--- src/rtl/wptr_full_ctrl.sv ---
// Write-side pointer/status controller for the async FIFO (wclk domain).
// Holds binary/Gray write pointers and derives full, almost-full, level and overflow.
module wptr_full_ctrl #(
    parameter int ADDR      = 3,
    parameter int AFULL_LVL = 6
) (
    input  logic            wclk,
    input  logic            wrst_n,
    input  logic            winc,
    input  logic            wovf_clr,
    input  logic [ADDR:0]   wq2_rptr,
    output logic            wen,
    output logic [ADDR-1:0] waddr,
    output logic [ADDR:0]   wptr,
    output logic            wfull,
    output logic            walmost_full,
    output logic [ADDR:0]   wlevel,
    output logic            woverflow
);

    localparam logic [ADDR:0] AFULL_V = (ADDR+1)'(AFULL_LVL);

    logic [ADDR:0] wbin_q, wbin_d;
    logic [ADDR:0] wptr_q, wptr_d;
    logic [ADDR:0] wlevel_q, wlevel_d;
    logic [ADDR:0] rbin_s;
    logic          wfull_q, wfull_d;
    logic          wafull_q, wafull_d;
    logic          wovf_q, wovf_d;

    // Gated by wrst_n so a write attempted during reset never reaches the memory.
    assign wen = winc & ~wfull_q & wrst_n;

    always_comb begin
        rbin_s[ADDR] = wq2_rptr[ADDR];
        for (int i = ADDR - 1; i >= 0; i--) begin
            rbin_s[i] = rbin_s[i+1] ^ wq2_rptr[i];
        end
    end

    always_comb begin
        wbin_d   = wbin_q + {{ADDR{1'b0}}, wen};
        wptr_d   = (wbin_d >> 1) ^ wbin_d;
        wfull_d  = (wptr_d == {~wq2_rptr[ADDR:ADDR-1], wq2_rptr[ADDR-2:0]});
        wlevel_d = wbin_d - rbin_s;
        wafull_d = (wlevel_d >= AFULL_V);
        wovf_d   = (winc & wfull_q) | (wovf_q & ~wovf_clr);
    end

    always_ff @(posedge wclk or negedge wrst_n) begin
        if (!wrst_n) begin
            wbin_q   <= '0;
            wptr_q   <= '0;
            wlevel_q <= '0;
            wfull_q  <= 1'b0;
            wafull_q <= 1'b0;
            wovf_q   <= 1'b0;
        end else begin
            wbin_q   <= wbin_d;
            wptr_q   <= wptr_d;
            wlevel_q <= wlevel_d;
            wfull_q  <= wfull_d;
            wafull_q <= wafull_d;
            wovf_q   <= wovf_d;
        end
    end

    assign waddr        = wbin_q[ADDR-1:0];
    assign wptr         = wptr_q;
    assign wfull        = wfull_q;
    assign walmost_full = wafull_q;
    assign wlevel       = wlevel_q;
    assign woverflow    = wovf_q;

endmodule

--- config.mk ---
export PLATFORM = asap7
export DESIGN_NAME = wptr_full_ctrl
export DESIGN_NICKNAME = d
export VERILOG_FILES = /design/src/rtl/wptr_full_ctrl.sv
export SDC_FILE = /design/constraint.sdc
export NUM_CORES = 1
export LEC_CHECK = 0
export CORE_ASPECT_RATIO = 0.75
export CORE_MARGIN = 1.2
export CORE_UTILIZATION = 28
export CORNER = BC
export DETAILED_ROUTE_END_ITERATION = 12
export DONT_BUFFER_PORTS = 1
export GPL_ROUTABILITY_DRIVEN = 0
export HOLD_SLACK_MARGIN = 15.0
export PLACE_DENSITY = 0.44
export SLEW_MARGIN = 20
export SYNTH_ARGS = -nofsm -noshare
export SYNTH_HDL_FRONTEND = slang
export SYNTH_SLANG_ARGS = --single-unit
--- constraint.sdc ---
# times in ps, capacitances in fF
create_clock -name wclk -period 499 [get_ports wclk]
set_input_delay 24.95 -clock wclk [delete_from_list [all_inputs] [get_ports wclk]]
set_output_delay 24.95 -clock wclk [all_outputs]
set_load 2 [all_outputs]
After elaboration in Yosys (flattened, before gate mapping) --
Index checks and enable logic that the tools add are counted.
Word-level totals: bits in registers 15, output and inout bits 15, word-level logic and storage cells 22
Cells by class: $add $sub $neg 2, magnitude comparators 1, equal/unequal tests 1, bitwise operators 12
Operators by type and width (count):
- adder 4 x 1 -> 4 bit | 1
- bitwise AND 1 bit | 4
- equality test 4 bit | 1
- greater-or-equal comparator 4 x 3 -> 1 bit (second input constant) | 1
- subtractor 4 bit | 1
- XOR 3 x 4 -> 4 bit | 1
- XOR 1 bit | 3
- inverter 1 bit | 2
- inverter 2 bit | 1
- bitwise OR 1 bit | 1

Logic depth before layout (Yosys ltp) --
Gate-level depths: netlist of run 1.
depth after elaboration 6, depth in mapped cells 10

Worst setup path after synthesis of run 1 --
OpenSTA, ideal clock, no wires.
path type reg2reg, start point register wfull_q (netlist: wfull), end point register wafull_q (netlist: walmost_full), library setup time 14.7 ps, arrival 241.7 ps, setup slack 242.7 ps, stages on the path, launching flop included 11, buffers on the path 0, clock period less this slack 256.3 ps, cell sequence DFFASRHQNx1 -> NAND3x2 -> INVx6 -> AO21x1 -> OA21x2 -> INVx1 -> FAx1 -> FAx1 -> INVx1 -> AO221x1 -> OA21x2
Between the ends: longest elaborated chain between the ends 6
Ends and longest elaborated chain:
- start: declaration | line 27 | logic wfull_q, wfull_d;
- start signal: assignment | line 62 | wfull_q <= wfull_d;
- inverter 1 bit | line 32 | assign wen = winc & ~wfull_q & wrst_n;
- bitwise AND 1 bit (2 in a row) | line 32
- net wen | line 12 | output logic wen,
- adder 4 x 1 -> 4 bit | line 42 | wbin_d = wbin_q + {{ADDR{1'b0}}, wen};
- net wbin_d[1] | line 23 | logic [ADDR:0] wbin_q, wbin_d;
- subtractor 4 bit | line 45 | wlevel_d = wbin_d - rbin_s;
- net wlevel_d[2] | line 25 | logic [ADDR:0] wlevel_q, wlevel_d;
- greater-or-equal comparator 4 x 3 -> 1 bit | line 46 | wafull_d = (wlevel_d >= AFULL_V);
- net wafull_d | line 28 | logic wafull_q, wafull_d;
- end signal: assignment | line 63 | wafull_q <= wafull_d;
- end: declaration | line 28
The timed path passes the listed nets, and every way through them passes these cells.

Worst setup path after layout of run 1 --
Same ends and word-level chain as after synthesis.

==> results of run 1 <==
## state kept, by name (all words and copies together) (netlist names)
register	count
woverflow	1
wlevel	4
wbin_q	4
wptr	3
wfull	1
walmost_full	1
## routing by layer
metal	part of all wire, %	wire length, um	global-route usage [%]
M5	5.9	13	2.22
M6	0	0	0
M3	38	83	4.93
M2	48	105	8.44
M7	0	0	0
M4	8.6	19	1.26
## worst max path at each step
stage / start / to / cells past startpoint
after floorplan: wfull / walmost_full / 10
after detailed placement: wfull / walmost_full / 10
after CTS: wbin_q[0] / walmost_full / 9
final: wfull / walmost_full / 10
after global routing: wbin_q[0] / walmost_full / 9
after global placement: wbin_q[0] / walmost_full / 9
## through the flow
| step | total power [mW] | instances | instance area [um2] |
|---|---|---|---|
| 4_1_cts | 0.280 | 142 | 14.9 |
| 3_5_place_dp | 0.246 | 130 | 13.9 |
| 2_1_floorplan | 0.235 | 91 | 12.8 |
| 5_1_grt | 0.290 | 142 | 14.9 |
| 3_3_place_gp | 0.247 | 130 | 13.9 |
| 6_report | 0.277 | 142 | 14.9 |
## power by group through the flow
| stage | clock, mW | sequential [mW] | combinational [mW] |
|---|---|---|---|
| floorplan | 0 | 0.0897 | 0.145 |
| global placement | 0 | 0.0958 | 0.151 |
| finish | 0.0309 | 0.0943 | 0.152 |
| global route | 0.0328 | 0.0961 | 0.161 |
| CTS | 0.0314 | 0.0946 | 0.154 |
| detailed placement | 0 | 0.0956 | 0.151 |
## synthesized netlist by cell type (all sizes together)
library cell	n
NAND3	2
INV	20
XNOR2	11
OA21	4
NAND2	2
AO21	3
BUF	1
AOI221	1
NOR2	1
AND5	1
OR5	1
NOR3	2
AOI21	1
DFFASRHQN	14
AO22	1
AOI211	1
OR2	1
OR3	1
FA	2
TIEHI	1
AND2	3
XOR2	3
AO221	1
## cell type report
type	instances	area [um2]	area share [%]
clock buffer	4	0.394	2.65
inverter	20	0.948	6.38
multi-input combinational	42	5.85	39.4
sequential	14	5.31	35.7
tap	40	1.17	7.85
tie	14	0.612	4.12
timing repair buffer	8	0.583	3.93
## cells by family after synthesis
group / count (synthesis) / share of synthesized area (%)
other cells: 1 / 0.358
fa+ha+maj: 2 / 3.34
buf+inv: 21 / 8.46
xor+xnor: 14 / 18.7
compound gates: 12 / 11.8
flops: 14 / 43.4
simple gates: 14 / 13.9
## timing repair
action / 4_1_cts / 5_1_grt
hold buffers: 8 / 0
resized for setup: 0 / 0
hold endpoints to repair: 19 / 0
setup endpoints to repair: 0 / 0
## worst max-delay path, cell delays in order, from the launching register on
cell and delay [ps]:
DFFASRHQNx1 53, NAND3x2 27, INVx6 13, AO21x1 20, OA21x2 17, INVx1 11, FAx1 18, FAx1 44
INVx1 14, AO221x1 24, OA21x2 16
==> metrics.yaml, run 1 <==
crit_arrival_ps: 289
setup_slack_ps: 228
ys_warn_count: 1
cts.clk_slew.worst_paths_ps: 19
worst_pin_slew_ps: 56.9
netlist-cell-type-count: 26
hp-start: "wq2_rptr[2]"
min_path_cells: 3
drtIter0Drc: 10
drtAntennaViolNets: 0
critPathKind: "reg -> reg"
p_seq_share_pct: 34.0
synth.area.top_cells: "DFFASRHQNx1, XNOR2x2, INVx1, XNOR2x1, XOR2x2"
diodes: 0
cts_root_buf: "BUFx2"
combPwrFrac_pct: 54.9
yosysTopAreaCell: "DFFASRHQNx1"
clk-insertion-delay-late_ps: 31
internal_power_uw: 168
relSlewSlack_pct: 82.2
rr_worst_depth: 10
power.leakage_nw: 7.04
die_h_um: 8.12
vdd_drop_max_v: 0.00271
first_pass_iters: 2
final_cell_mix: "INVx1, DFFASRHQNx1, TIEHIx1"
outcome: "completed"
power_density_nw_per_um2: 18700
cts_max_path_buffers: 2
initial_utilization_pct: 30.0
required_ps: 518
post-route-util_pct: 36.4
cts_tree: "built"
clock_skew_ps: 2.02
finalSetupViolations: 0
first_global_vias: 651
endpoint_kind: "register"
synth.ff_latch_count: 14
cts_sinks: 14
rsz0062_at_grt: "no"
vias: 732
rows: 20
hpwl_um: 176
swShare_pct: 39.3
maxSlewViolCount: 0
maxCapViolCount: 0
dp_slack_ps: 231
worst_hold_path.endpoint: "wlevel[2]"
reg2reg_to: "walmost_full"
synth_top_area_share_pct: 43.4
fin_crit_sh_pct: 54.2
hold_ws_ps: 16.8
fp.dieArea_um2: 81.5
final_common_cell: "INVx1"
grt_use_total_pct: 3.36
netlist_instances: 78
avgRoutedWirePerCell_um: 1.56
switching_power_uw: 109
grt_max_degree: 15
p_clk_share_pct: 11.1
post-route-min-period_ps: 271
die_w_um: 10.0
fin_nets: 113
max_freq_mhz: 3690
area_growth_syn_to_layout_pct: 21.5
grt_overflow_total: 0
cts_buffers: 3
layout-drive-gt1-share_pct: 32.4
drc: 0
synth_area_um2: 12.2
io_pins: 23
grt_pass1_wl_um: 337
drt-total-wl_um: 221
seq_area_frac_synth_pct: 43.4
avgSynthCellArea_um2: 0.157
num-fill-cells: 210
final_hold_viol_count: 0
r2r_slack_ps: 228
critPathMaxFanout: 8
rr_startpoint: "wfull"
cp-start-kind: "register"
cts_setup_buffers: 0
core_area_um2: 40.8
vias_per_cell: 5.15
port_buffers: 0
setup_tns_ps: 0
h-tree-depth: 1
holdCritPathClass: "in -> reg"
No activity file was read; power rests on OpenSTA's default activity.
==> inputs of run 2 (changes only) <==
==> constraint.sdc (replaced) <==
# times in ps, capacitances in fF
create_clock -name wclk -period 280 [get_ports wclk]
set_input_delay 14 -clock wclk [delete_from_list [all_inputs] [get_ports wclk]]
set_output_delay 14 -clock wclk [all_outputs]
set_load 2 [all_outputs]
==> metrics.yaml, run 2 (synthesis gave the netlist of run 1 again) <==
outcome: "completed"
final_cell_mix: "INVx1, BUFx2, DFFASRHQNx1, TIEHIx1, XNOR2x2"
clk-insertion-delay-late_ps: 32  # about the same
h-tree-depth: 1  # unchanged
max_freq_mhz: 3900  # +5.6%
rows: 20  # unchanged
avgRoutedWirePerCell_um: 1.48  # -4.9%
slowest_stage: "DFFASRHQNx1"
drc: 0  # unchanged
worst_pin_slew_ps: 48.5  # -8.46 ps
cts_sinks: 14  # unchanged
rr_worst_depth: 10  # unchanged
num-fill-cells: 220  # +4.8%
endpoint_kind: "register"
die_w_um: 10.0  # unchanged
rsz0062_at_grt: "no"
fin_nets: 123  # +8.8%
critPathKind: "reg -> reg"
reg2reg_to: "walmost_full"
io_pins: 23  # unchanged
drtAntennaViolNets: 0  # unchanged
hold_ws_ps: 13.8  # -2.99 ps
grt_max_degree: 15  # unchanged
holdCritPathClass: "in -> async"
final_hold_viol_count: 0  # unchanged
r2r_slack_ps: 24  # -205 ps
first_global_vias: 740  # +14%
diodes: 0  # unchanged
cts_max_path_buffers: 2  # unchanged
dp_slack_ps: 25.2  # -205 ps
instances_no_fill: 152  # +7.0%
power.leakage_nw: 7.62  # +8.2%
cts.clk_slew.worst_paths_ps: 19  # about the same
drtIter0Drc: 19  # +9
crit_buf_inv: 3  # unchanged
die_h_um: 8.12  # unchanged
required_ps: 299  # -219 ps
initial_utilization_pct: 30.0  # unchanged
fin_crit_sh_pct: 91.5  # +37 points
area_growth_syn_to_layout_pct: 28.0
fp.dieArea_um2: 81.5  # unchanged
setup_slack_ps: 23.8  # -205 ps
finalSetupViolations: 0  # unchanged
rr_startpoint: "wfull"
clock_skew_ps: 2.04  # +0.0147 ps
vias: 763  # +4.2%
grt_use_total_pct: 3.70  # +0.33 points
grt_overflow_total: 0  # unchanged
crit_chain: "NAND3x2, INVx6, AO21x1, OA21x2, INVx1, FAx1, FAx1, INVx1, AO221x1, OA21x2"
post-route-min-period_ps: 256  # -14.4 ps
cts_tree: "built"
vias_per_cell: 5.02  # -2.6%
power_density_nw_per_um2: 32700  # +75%
layout-drive-gt1-share_pct: 38.4  # +6.0 points
relSlewSlack_pct: 84.9  # +2.6 points
port_buffers: 0  # unchanged
crit_path_max_incr_delay_ps: 53  # about the same
cp-start-kind: "register"
grt_pass1_wl_um: 375  # +11%
maxCapViolCount: 0  # unchanged
cts_buffers: 3  # unchanged
core_area_um2: 40.8  # unchanged
setup_tns_ps: 0  # unchanged
critPathMaxFanout: 3  # -5
crit_arrival_ps: 275  # -14 ps
cp_top_family: "compound AO/OA/AOI/OAI gates"
cts_root_buf: "BUFx2"
first_pass_iters: 2  # unchanged
hpwl_um: 174  # -1.1%
vdd_drop_max_v: 0.00565  # +110%
final_common_cell: "INVx1"
drt-total-wl_um: 225  # +1.8%
place_inst: 135  # +3.8%
cts.repair.resized: 0  # unchanged
maxSlewViolCount: 0  # unchanged
[run 2: metrics by stage]
stage | total power, mW | util [%] | area [um2]
2_1_floorplan | 0.419 | - | 12.8
3_3_place_gp | 0.454 | 35.1 | 14.3
3_5_place_dp | 0.454 | 35.1 | 14.3
4_1_cts | 0.518 | 38.4 | 15.7
5_1_grt | 0.535 | 38.4 | 15.7
6_report | 0.512 | 38.4 | 15.7
[run 2: worst max-delay path by stage]
stage          start           end  slack [ps]  cells past startpoint
2_1_floorplan  wfull  walmost_full          24                     10
3_3_place_gp   wfull  walmost_full          27                     10
3_5_place_dp   wfull  walmost_full          25                     10
4_1_cts        wfull  walmost_full          22                     10
5_1_grt        wfull  walmost_full          13                     10
6_report       wfull  walmost_full          24                     10
[run 2: worst reg2reg max path, stage delays in order, from the launching register on]
cell and delay (ps):
DFFASRHQNx1 53, NAND3x2 23, INVx6 8, AO21x1 18, OA21x2 17, INVx1 11
FAx1 18, FAx1 44, INVx1 14, AO221x1 24, OA21x2 16
[run 2: layout make-up]
class	instances	area, um2	area share (%)
Tap cell	40	1.17	7.45
Tie cell	14	0.612	3.91
Timing Repair Buffer	18	1.39	8.85
Clock buffer	4	0.394	2.51
Sequential cell	14	5.31	33.9
Multi-Input combinational cell	42	5.85	37.3
Inverter	20	0.948	6.05
[run 2: timing repair]
action | in CTS | in global routing
setup buffers | 0 | 0
hold buffers | 13 | 0
endpoints found under the hold margin | 22 | 0
[run 2: report_power, final]
group | internal (mW) | total (mW) | switching (mW)
Combinational | 0.149 | 0.300 | 0.151
Clock | 0.0304 | 0.0556 | 0.0251
Sequential | 0.135 | 0.156 | 0.0211
[run 2: routing by layer]
metal / vias up / global-route usage, % / wire (um)
M7: - / 0 / 0
M6: 0 / 0 / 0
M5: 0 / 1.70 / 10
M4: 11 / 1.96 / 27
M3: 45 / 5.93 / 90
M2: 421 / 8.81 / 97
M1: 286 / - / -
